$ cat src/rtl/fetch_pkg.sv
// Shared types and default widths for the instruction-fetch stage.
package fetch_pkg;

   localparam int DEF_ADDR_W  = 16;
   localparam int DEF_INSTR_W = 16;

   typedef enum logic [1:0] {
      IDLE      = 2'd0,
      WAIT      = 2'd1,
      WAIT_KILL = 2'd2
   } fetch_state_t;

endpackage

$ cat src/rtl/fetch_buffer.sv
// Two-entry instruction queue between the fetch FSM and the IF_ID latch.
// Flush wins over push and pop; an invalid head reads as zero.
module fetch_buffer
   import fetch_pkg::*;
#(
   parameter int W = DEF_ADDR_W + DEF_INSTR_W
) (
   input  logic         clk,
   input  logic         reset,
   input  logic         push,
   input  logic         pop,
   input  logic         flush,
   input  logic [W-1:0] din,
   output logic         valid,
   output logic [W-1:0] dout,
   output logic [1:0]   occ
);

   logic [W-1:0] mem [2];
   logic         rd_ptr;
   logic         wr_ptr;
   logic         do_push;
   logic         do_pop;

   assign valid   = (occ != 2'd0);
   assign do_pop  = pop && valid;
   assign do_push = push && ((occ != 2'd2) || do_pop);
   assign dout    = valid ? mem[rd_ptr] : '0;

   always_ff @(posedge clk) begin
      if (reset || flush) begin
         rd_ptr <= 1'b0;
         wr_ptr <= 1'b0;
         occ    <= 2'd0;
      end else begin
         if (do_push) begin
            mem[wr_ptr] <= din;
            wr_ptr      <= ~wr_ptr;
         end
         if (do_pop)
            rd_ptr <= ~rd_ptr;
         occ <= occ + {1'b0, do_push} - {1'b0, do_pop};
      end
   end

endmodule

$ cat src/rtl/fetch_unit.sv
// Instruction-fetch stage: PC register, single-outstanding req/ack fetch FSM
// with wrong-path kill, feeding a 2-entry queue toward IF_ID.
module fetch_unit
   import fetch_pkg::*;
#(
   parameter int                ADDR_W   = DEF_ADDR_W,
   parameter int                INSTR_W  = DEF_INSTR_W,
   parameter logic [ADDR_W-1:0] RESET_PC = '0
) (
   input  logic               clk,
   input  logic               reset,
   input  logic               pc_write,
   input  logic               redirect_valid,
   input  logic [ADDR_W-1:0]  redirect_pc,
   output logic               imem_req,
   output logic [ADDR_W-1:0]  imem_addr,
   input  logic               imem_ack,
   input  logic [INSTR_W-1:0] imem_rdata,
   output logic               instr_valid,
   output logic [INSTR_W-1:0] instr,
   output logic [ADDR_W-1:0]  instr_pc
);

   fetch_state_t      state_q, state_d;
   logic [ADDR_W-1:0] fetch_pc_q, fetch_pc_d;
   logic [ADDR_W-1:0] addr_d;
   logic              req_d;
   logic              xfer;
   logic              push;
   logic              pop;
   logic              hold;
   logic [1:0]        occ;
   logic [1:0]        occ_next;

   assign xfer = imem_req && imem_ack;
   assign push = xfer && (state_q == WAIT);
   assign pop  = instr_valid && pc_write;
   assign hold = imem_req && !imem_ack;

   // A new request is only launched when its data is guaranteed a slot.
   assign occ_next = redirect_valid ? 2'd0
                                    : occ + {1'b0, push} - {1'b0, pop};

   always_comb begin
      state_d    = state_q;
      fetch_pc_d = fetch_pc_q;
      req_d      = 1'b0;
      addr_d     = imem_addr;

      if (push)
         fetch_pc_d = imem_addr + {{(ADDR_W-1){1'b0}}, 1'b1};
      if (redirect_valid)
         fetch_pc_d = redirect_pc;

      if (hold) begin
         // Request must stay up with a stable address; a redirect only marks it dead.
         req_d = 1'b1;
         if (redirect_valid)
            state_d = WAIT_KILL;
      end else if (occ_next <= 2'd1) begin
         req_d   = 1'b1;
         addr_d  = fetch_pc_d;
         state_d = WAIT;
      end else begin
         state_d = IDLE;
      end
   end

   always_ff @(posedge clk) begin
      if (reset) begin
         state_q    <= IDLE;
         fetch_pc_q <= RESET_PC;
         imem_req   <= 1'b0;
         imem_addr  <= RESET_PC;
      end else begin
         state_q    <= state_d;
         fetch_pc_q <= fetch_pc_d;
         imem_req   <= req_d;
         imem_addr  <= addr_d;
      end
   end

   fetch_buffer #(
      .W(INSTR_W + ADDR_W)
   ) u_buf (
      .clk   (clk),
      .reset (reset),
      .push  (push),
      .pop   (pop),
      .flush (redirect_valid),
      .din   ({imem_rdata, imem_addr}),
      .valid (instr_valid),
      .dout  ({instr, instr_pc}),
      .occ   (occ)
   );

endmodule

$ cat config.mk
export PLATFORM = asap7
export DESIGN_NAME = fetch_unit
export DESIGN_NICKNAME = d
export VERILOG_FILES = /design/src/rtl/fetch_pkg.sv /design/src/rtl/fetch_buffer.sv /design/src/rtl/fetch_unit.sv
export SDC_FILE = /design/constraint.sdc
export NUM_CORES = 1
export LEC_CHECK = 0
export CAP_MARGIN = 20
export CORE_MARGIN = 0.5
export CORE_UTILIZATION = 57
export CORNER = BC
export DETAILED_ROUTE_END_ITERATION = 7
export DONT_BUFFER_PORTS = 1
export PLACE_DENSITY_LB_ADDON = 0.12
export SLEW_MARGIN = 15
export SYNTH_ARGS = -nofsm -noshare
export SYNTH_HDL_FRONTEND = slang
export SYNTH_SLANG_ARGS = --single-unit
$ cat constraint.sdc
# times in ps, capacitances in fF
create_clock -name clk -period 195 [get_ports clk]
set_clock_uncertainty 5 [all_clocks]
set_input_delay 9.75 -clock clk [delete_from_list [all_inputs] [get_ports clk]]
set_output_delay 9.75 -clock clk [all_outputs]
set_load 0.5 [all_outputs]
==> metrics.cfg, run 1 <==
[timing]
relSlewSlack=0.818
fin_crit_ps=216
setup_viol=101
worstMarginPinSlew_ps=58.3
setup_ws_ps=-21.3
hold_ws_ps=-51.7
post-route-period-util=1.11
clock.fmax_mhz=4620
hold_viol_final=27
slew_violations=0
rsz0062_at_grt=true

[synthesis]
syn_area_per_cell_um2=0.127
synthAdderAreaFrac=0
synth_area_leaders=DFFHQNx1 42%, NAND2x1 12%, OA21x2 8.2%
synth_top_area_share=0.421
synthXorXnorAreaFrac=0.0225
yosys.area_share.simple=0.242
syn_area_um2=72.0
ys_types=35
syn_inst=566
syn_nets=603
synth.ff_latch_count=104
synth_compound_area_frac=0.229
ys_seq_area_frac=0.421
yosysTopAreaCell=DFFHQNx1
synth_comb_area_leader=simple AND/OR/NAND/NOR gates
ys_warn_count=1

[outcome]
outcome=finished with violations
violations=negative hold slack, negative setup slack

[floorplanning]
row_count=41
io_pins=87
die_w_um=12.2
coreArea_um2=124
floorplan.initialDensity=0.582
die_h_um=12.2
die-area_um2=150

[setup_path]
slowest_delay_ps=49
cp-start-kind=flip-flop
path_delay_family=simple AND/OR/NAND/NOR gates
crit_buf_inv=1
path_class=flip-flop to flip-flop
required_ps=232
crit_chain=NOR2x1 > AND3x1 > AO221x1 > OR4x2 > BUFx6f > NAND2x1 > OA211x2
end_kind=flip-flop
crit_path_max_fanout=6
worst_path_max_delay_cell=DFFHQNx1
worstPathArrival_ps=253

[drt]
ant_nets=0
drcViolationCount=0
drtIter0Drc=126
num_vias=5709
post_drt_wl_per_cell_um=1.91
via_per_inst=6.84
drtPass1Iterations=4
wirelength_um=1590

[grt]
m4_usage=0.0353
grt_max_degree=33
grt_pass1_wl_um=2410
grt_util_m3=0.241
m2_usage=0.301
grt_usage=0.125
grt_pass1_vias=5211
grt_overflow=0
grt.busiest_layer=M2

[clock_network]
cts_tree=built
cts_inserted_buffers=9
clkTransAtPathRegs_ps=22
clk_latency_ps=49
root_buffer=BUFx4
clock_path_buffers=2
postCtsHoldBufs=129
cts_sinks=104
htree_levels=3

[min_path]
min_path_type=input port to flip-flop

[run]
max_cap_viol_count=0

[finish]
final_layout_size_suffix_gt1_frac=0.539
fin_area_um2=93.5
finalNetCount=786
diodes=0
synthToLayoutAreaGrowth_pct=29.7

[power]
ir_drop_mv=12.4
power_leakage_nw=67.7
powerDensity_nw_per_um2=20300

[placed_design]
post-place-ws_ps=-19.4
dpl_cell_area_um2=77.0
portBuffers=0
gp_congestion=0.549
hpwl_um=909

worst reg2reg max path: cells and delay by family (launching register included):
family	cells	stage delay, ps
flip-flops	1	49
buffers and inverters	1	22
AND/OR/NAND/NOR	4	87
AO/OA/AOI/OAI	2	45
power by group:
part           leakage, nW  internal (mW)  switching, mW
clock                 1.17          0.184          0.254
sequential            15.3          0.950         0.0932
combinational         51.2          0.262          0.150
cells by family after synthesis:
logic type | count (synthesis)
AND/OR/NAND/NOR | 194
buffers and inverters | 103
XOR/XNOR | 10
AO/OA/AOI/OAI | 155
flip-flops | 104
layout by cell type, fill, tap and decap left out, types with 4 or more instances in the layout:
master,synthesis,final
OR4x2,1,4
AO32x1,4,4
AND3x1,19,19
BUFx4,0,10
NOR2x1,29,30
NAND2x2,0,44
OA21x2,58,58
OAI21x1,4,4
BUFx6f,5,21
AO21x1,32,32
AOI21x1,5,5
AND2x2,13,12
NAND2x1,100,57
XNOR2x2,8,8
INVx1,63,63
DFFHQNx1,104,102
BUFx3,7,49
OR3x1,13,13
BUFx2,24,137
OR4x1,8,5
OA211x2,40,40
OR2x2,4,4
layer usage:
metal,vias up,routed length [µm]
M7,-,0
M6,0,0
M5,0,48
M4,70,176
M3,368,763
M2,3031,602
M1,2240,-
flip-flops by register name, summed over array words and instances, names as in the netlist, named ones only:
| name | cells |
|---|---|
| u_buf.mem | 64 |
| fetch_pc_q | 16 |
| imem_addr | 16 |
| state_q | 2 |
| u_buf.occ | 2 |
| imem_req | 1 |
| u_buf.rd_ptr | 1 |
| u_buf.wr_ptr | 1 |
Yosys cell counts (all sizes together):
library cell    n
OR5             1
AO22            3
XOR2            1
OR2             4
DFFHQN        104
NOR3            2
NOR2           30
INV            65
XNOR2           9
OA22            1
BUF            38
OA211          40
AND4            3
AO21           35
AO32            4
AND2           13
OA21           58
NAND2         100
OR3            13
AOI22           2
AND3           19
AOI21           5
OAI21           4
OR4             9
AO221           3
final timing paths:
path	from	endpoint	cells after the start	slack, ps
setup / recovery	u_buf.occ[1]	imem_addr[15]	7	-21
hold / removal	reset	u_buf.occ[1]	1	-52
setup reg to reg	u_buf.occ[1]	imem_addr[15]	7	-21
hold reg to reg	u_buf.mem[1][31]	u_buf.mem[1][31]	2	40
area by class of cell:
cell class	instances	area (µm²)
clock buffer	15	1.56
fill	619	30.3
inverter	65	2.89
multi-input combinational	361	38.4
sequential	104	30.4
tap	82	2.39
timing repair buffer	208	17.9
what timing repair did:
action / CTS / global route
endpoints found under the hold margin: 93 / 51
cloned: 8 / 9
setup buffers: 7 / 12
pin swaps: 6 / 16
endpoints found under the setup margin: 97 / 118
resized for setup: 29 / 48
stage by stage:
| step | instances | total power [mW] | TNS [ps] | utilization |
|---|---|---|---|---|
| 6_report | 835 | 1.89 | -973 | 0.755 |
| 5_1_grt | 835 | 1.94 | -1380 | 0.755 |
| 4_1_cts | 816 | 1.86 | -521 | 0.729 |
| 3_5_place_dp | 658 | 1.38 | -748 | 0.622 |
| 3_3_place_gp | 658 | 1.38 | -660 | 0.622 |
| 2_1_floorplan | 566 | 1.35 | -850 | - |
Note: power is estimated with default switching activity, not from simulation.
==> run 2: changes to the inputs <==
- SYNTH_HIERARCHICAL: default -> 1
- SYNTH_MINIMUM_KEEP_SIZE: default -> 0
==> run 2 against run 1 <==
Net effect: the flow finishes with violations (negative setup slack); critical endpoint is now imem_addr[14]; area after synthesis up 6.3%; non-clock buffer count up 27; cell count is 6.8% higher; critical path type unchanged; largest power group unchanged; worst hold slack improved by 54 ps; design area rose by 4.5%; clock power grew 16%; via count grew 9.7%.
==> metrics.cfg, run 2 <==
[outcome]
outcome=finished with violations
violations=negative setup slack

[placed_design]
dpl_cell_area_um2=80.7
portBuffers=0
gp_congestion=0.536
hpwl_um=1050

[synthesis]
yosysTopAreaCell=DFFHQNx1
syn_nets=642
synth_area_leaders=DFFHQNx1 40%, OA211x2 5.8%, OA21x2 5.6%
ys_seq_area_frac=0.396
ys_types=46
synthTopCellsByCount=104 x DFFHQNx1, 93 x INVx1, 42 x OA21x2, 42 x OR3x1
syn_area_per_cell_um2=0.127
synth_top_area_share=0.396
synthFlopType=DFFHQNx1
syn_area_um2=76.5
async_reset_ff_frac=0
ys_warn_count=33
synth.ff_latch_count=104
syn_inst=605
synth_most_common_cell=DFFHQNx1

[finish]
largest_reg_flops=64
nFillCells=613
final_layout_size_suffix_gt1_frac=0.510
final_cell_mix=161 x BUFx2, 102 x DFFHQNx1, 92 x INVx1, 42 x OA21x2, 41 x BUFx3
fin_area_um2=97.7
final_common_cell=BUFx2
finalNetCount=841
regMostFlops=u_buf/mem
diodes=0
register_area_um2=30.4
synthToLayoutAreaGrowth_pct=27.6
fin_util=0.749
multiInputGateArea_um2=38.0
top_regs=u_buf/mem (64), fetch_pc_q (16), imem_addr (16)

[setup_path]
cp-start-kind=flip-flop
r2r_cells=6
crit_chain=OR5x1 > OR4x2 > OR4x2 > XNOR2x1 > AO221x1 > OAI22x1
worstReg2RegStart=imem_addr[0]
worstPathArrival_ps=259
rrSetupSlack_ps=-31
crit_path_max_fanout=4
required_ps=228
path_class=flip-flop to flip-flop
cp-endpoint=imem_addr[14]
worst_path_max_delay_cell=DFFHQNx2
cp-startpoint=imem_addr[0]
slowest_delay_ps=44
end_kind=flip-flop
cp_common_cell=OR4x2
r2r_end=imem_addr[14]

[drt]
num_vias=6265
post_drt_wl_per_cell_um=1.99
ant_nets=0
m3_length_um=921
drtPass1Iterations=5
dr_wl_m4_um=163
via_per_inst=7.02
drtIter0Drc=126
wirelength_um=1770
wl_m2_um=646
drcViolationCount=0

[clock_network]
clkTransAtPathRegs_ps=22
root_buffer=BUFx4
clk_latency_ps=50
htree_levels=3
clock_path_buffers=2
cts_sinks=104
cts_tree=built
cts_inserted_buffers=9

[grt]
grt_pass1_wl_um=2750
grt_overflow=0
grt_pass1_vias=5703
grt_max_degree=45
grt_usage=0.133

[timing]
relSlewSlack=0.747
fin_crit_ps=226
worstMarginPinSlew_ps=80.8
fin_tns_setup_ps=-2007
hold_viol_final=0
setup_ws_ps=-30.6
setup_viol=96
rsz0062_at_grt=true
slew_violations=0
hold_ws_ps=2.17
post-route-period-util=1.16
clock.fmax_mhz=4430

[power]
powerDensity_nw_per_um2=19200
seqPwrFrac=0.522
finalPower_mw=1.88
power_leakage_nw=68.8
ir_drop_mv=7.22
switching_share=0.257
intPower_mw=1.39
power.switching_mw=0.483
clock_power_share=0.270
combPwrFrac=0.208

[floorplanning]
coreArea_um2=130
die-area_um2=158
io_pins=87
floorplan.initialDensity=0.587
row_count=42
die_w_um=12.6
die_h_um=12.6

[run]
max_cap_viol_count=0

[min_path]
min_path_type=input port to flip-flop

run 2: changes by cell type after synthesis, sizes merged, moves of 3 or more:
cell | before | now
AND3 | 19 | 38
AND4 | 3 | 9
AO21 | 35 | 50
AO211 | 0 | 3
BUF | 38 | 47
INV | 65 | 97
NAND2 | 100 | 39
NOR2 | 30 | 20
OA21 | 58 | 42
OA31 | 0 | 3
OR3 | 13 | 43
run 2: power by group through the flow:
stage / registers (mW) / clock network (mW) / logic, mW
CTS: 0.980 / 0.508 / 0.357
global placement: 1.01 / 0 / 0.288
finish: 0.980 / 0.508 / 0.390
detailed placement: 1.01 / 0 / 0.290
floorplan: 1.01 / 0 / 0.261
global route: 0.985 / 0.529 / 0.406
run 2: area by class of cell:
| type | instances | area share |
|---|---|---|
| Clock buffer | 14 | 0.0190 |
| Clock inverter | 1 | 0.000746 |
| Inverter | 97 | 0.0461 |
| Multi-Input combinational cell | 357 | 0.389 |
| Sequential cell | 104 | 0.311 |
| Tap cell | 84 | 0.0251 |
| Timing Repair Buffer | 235 | 0.210 |
run 2: critical path, delay by kind of cell (launching register included):
kind	cells	cell delay (ps)
xor+xnor	1	16
simple gates	3	111
flops	1	44
compound gates	2	38
run 2: worst min path at each step:
stage | from | endpoint | cells after the start
2_1_floorplan | redirect_pc[4] | fetch_pc_q[4] | 2
3_3_place_gp | reset | state_q[0] | 1
3_5_place_dp | reset | state_q[0] | 1
4_1_cts | reset | state_q[0] | 1
5_1_grt | imem_rdata[10] | u_buf/mem[0][26] | 5
6_report | imem_rdata[7] | u_buf/mem[0][23] | 5
run 2: through the flow:
step | setup slack [ps] | std cells
floorplan | -36.2 | 605
global placement | -22.9 | 696
detailed placement | -24.6 | 696
CTS | -27.6 | 850
global route | -34.1 | 892
finish | -30.6 | 892
run 2: timing repair:
action | 4_1_cts | 5_1_grt
hold endpoints to repair | 72 | 27
hold buffers | 122 | 38
setup endpoints to repair | 121 | 123
gates cloned | 8 | 1
gates resized for setup | 30 | 13
setup buffers | 9 | 5
pin swaps | 31 | 27
run 2: layer usage:
layer  track usage  up-vias  share of wire
M1               -     2435              -
M2           0.295     3360           0.36
M4          0.0316       58          0.092
M6               0        0              0
M5          0.0330        0          0.023
M3           0.285      412           0.52
M7               0        -              0
run 2: kinds of logic after synthesis:
group / Yosys count / synth area share
compound gates: 166 / 0.248
xor+xnor: 11 / 0.0236
buf+inv: 144 / 0.116
flops: 104 / 0.396
simple gates: 180 / 0.216
==> run 3: changes to the inputs <==
- ABC_AREA: default -> 1
==> run 3 against run 2 <==
Net effect: the flow finishes with violations (negative hold slack, negative setup slack); synthesized cell count grew 3.8%; power shrank 1.6%; combinational power shrank 9.2%; critical path depth grew 4; via count shrank 4.7%; non-clock buffer count shrank 44.
==> metrics.cfg, run 3 <==
[outcome]
outcome=finished with violations
violations=negative hold slack, negative setup slack

[timing]
worstMarginPinSlew_ps=114
hold_ws_ps=-53.2
post-route-period-util=1.03
hold_viol_final=10
setup_viol=77
setup_ws_ps=-5.49
relSlewSlack=0.642
clock.fmax_mhz=4990
fin_crit_ps=200
rsz0062_at_grt=true
slew_violations=0
fin_tns_setup_ps=-197

[finish]
synthToLayoutAreaGrowth_pct=23.6
largest_reg_flops=64
regMostFlops=u_buf/mem
final_common_cell=BUFx2
nFillCells=670
top_regs=u_buf/mem (64), fetch_pc_q (16), imem_addr (16)
stdcell_count=886
diodes=0
fin_util=0.713
final_layout_size_suffix_gt1_frac=0.371
finalNetCount=832
final_cell_mix=127 x BUFx2, 102 x NAND2x1, 102 x DFFHQNx1, 69 x INVx1, 69 x OAI21x1

[power]
switching_share=0.286
power.switching_mw=0.529
power_leakage_nw=65.3
intPower_mw=1.32
clock_power_share=0.246
ir_drop_mv=8.08
seqPwrFrac=0.562
powerDensity_nw_per_um2=19100
combPwrFrac=0.192
finalPower_mw=1.85

[synthesis]
synthFlopType=DFFHQNx1
synthAdderAreaFrac=0
synthXorXnorAreaFrac=0.00205
syn_inst=628
synth.ff_latch_count=104
ys_seq_area_frac=0.388
synth_most_common_cell=NAND2x1
async_reset_ff_frac=0
syn_nets=665
ys_types=28
synthTopCellsByCount=115 x NAND2x1, 104 x DFFHQNx1, 69 x INVx1, 69 x OAI21x1, 47 x AO21x1
synth_area_leaders=DFFHQNx1 39%, NAND2x1 13%, OAI21x1 10%
syn_area_um2=78.1
ys_warn_count=33
synth_compound_area_frac=0.262
synth_comb_area_leader=compound AO/OA/AOI/OAI gates
syn_area_per_cell_um2=0.124
synth_top_area_share=0.388
yosysTopAreaCell=DFFHQNx1
yosys.area_share.simple=0.261

[floorplanning]
die_w_um=12.7
io_pins=87
die-area_um2=161
coreArea_um2=135
floorplan.initialDensity=0.577
row_count=43
die_h_um=12.7

[grt]
grt_pass1_vias=5472
grt_pass1_wl_um=2510
grt_max_degree=43
grt_usage=0.118
grt_overflow=0

[setup_path]
cp_common_cell=NAND2x2
crit_path_max_fanout=7
cp-startpoint=u_buf/occ[0]
cp.depth=10
rrSetupSlack_ps=-5
required_ps=231
cp-start-kind=flip-flop
crit_buf_inv=1
r2r_end=imem_addr[5]
path_delay_family=simple AND/OR/NAND/NOR gates
slowest_delay_ps=51
path_class=flip-flop to flip-flop
worst_path_max_delay_cell=DFFHQNx2
r2r_cells=10
crit_chain=NAND2x2 > NAND2x2 > NOR2x1 > NAND2x1 > NAND2x2 > AOI21x1 > AOI21x1 > BUFx6f > NAND2x2 > AOI21x1
worstPathArrival_ps=236
cp-endpoint=imem_addr[5]
worstReg2RegStart=u_buf/occ[0]
end_kind=flip-flop

[placed_design]
hpwl_um=1030
post-place-ws_ps=-6.67
place_inst=728
portBuffers=0
gp_congestion=0.523

[drt]
wirelength_um=1590
post_drt_wl_per_cell_um=1.80
drtPass1Iterations=4
num_vias=5971
ant_nets=0
drtIter0Drc=118
via_per_inst=6.74
drcViolationCount=0

[clock_network]
clkTransAtPathRegs_ps=23
root_buffer=BUFx4
clk_latency_ps=50
cts_tree=built
cts_sinks=104
clock_path_buffers=2
htree_levels=3
cts_inserted_buffers=9

[run]
max_cap_viol_count=0

[min_path]
min_path_type=input port to flip-flop

[run 3: cell types whose count changed in the layout (fill, tap and decap cells not counted), moves of 13 or more]
cell and delta:
NAND2x1 +65, OAI21x1 +64, AND2x2 +13, NOR2x1 +24
AOI21x1 +24, INVx1 -23, NAND2x2 +13, OA21x2 -39
AO21x2 -29, BUFx6f -15, AO21x1 +27, BUFx2 -34
OR3x1 -40
[run 3: worst min-delay path by stage]
stage / cells past startpoint / to / slack, ps / start
6_report: 1 / imem_req / -53 / reset
5_1_grt: 1 / imem_req / -56 / reset
4_1_cts: 1 / imem_req / -55 / reset
3_5_place_dp: 1 / imem_req / 0.9 / reset
3_3_place_gp: 1 / imem_req / 0.9 / reset
2_1_floorplan: 2 / u_buf/mem[0][16] / 8 / imem_rdata[0]
[run 3: cells by family (layout without fill, tap and decap cells)]
kind of cell / Yosys count / in the layout
compound gates: 187 / 187
xor+xnor: 1 / 1
buf+inv: 109 / 279
flops: 104 / 104
simple gates: 227 / 229
[run 3: through the flow]
stage | hold slack (ps) | instance area, µm²
finish | -53.2 | 96.5
global placement | 0.875 | 82.4
global route | -55.7 | 96.5
detailed placement | 0.925 | 82.4
floorplan | 7.65 | 78.8
CTS | -54.9 | 93.1
[run 3: power by group through the flow]
stage / clock, mW / sequential, mW / combinational [mW]
2_1_floorplan: 0 / 1.07 / 0.242
4_1_cts: 0.455 / 1.04 / 0.331
5_1_grt: 0.478 / 1.04 / 0.371
3_5_place_dp: 0 / 1.07 / 0.272
3_3_place_gp: 0 / 1.07 / 0.267
6_report: 0.454 / 1.04 / 0.354
[run 3: area by class of cell]
cell class / count / area, µm² / share of cell area
repair buffers: 191 / 16.7 / 0.172
clock inverters: 4 / 0.321 / 0.00332
clock buffers: 12 / 1.34 / 0.0139
flip-flops and latches: 104 / 30.4 / 0.314
inverters: 72 / 3.24 / 0.0335
well taps: 86 / 2.51 / 0.0260
multi-input cells: 417 / 42.1 / 0.436
[run 3: repair_timing]
item	4_1_cts	5_1_grt
setup buffers	4	3
hold buffers	107	19
endpoints found under the setup margin	56	115
hold endpoints to repair	71	34
resized for setup	13	23
pin swaps	16	8
cloned	2	7
[run 3: metal layers]
layer  track usage  up-vias  routed length, µm
M7               0        -                  0
M6               0        0                  0
M5          0.0327        0                 43
M4          0.0330       53                127
M3           0.245      303                810
M2           0.266     3236                614
M1               -     2379                  -
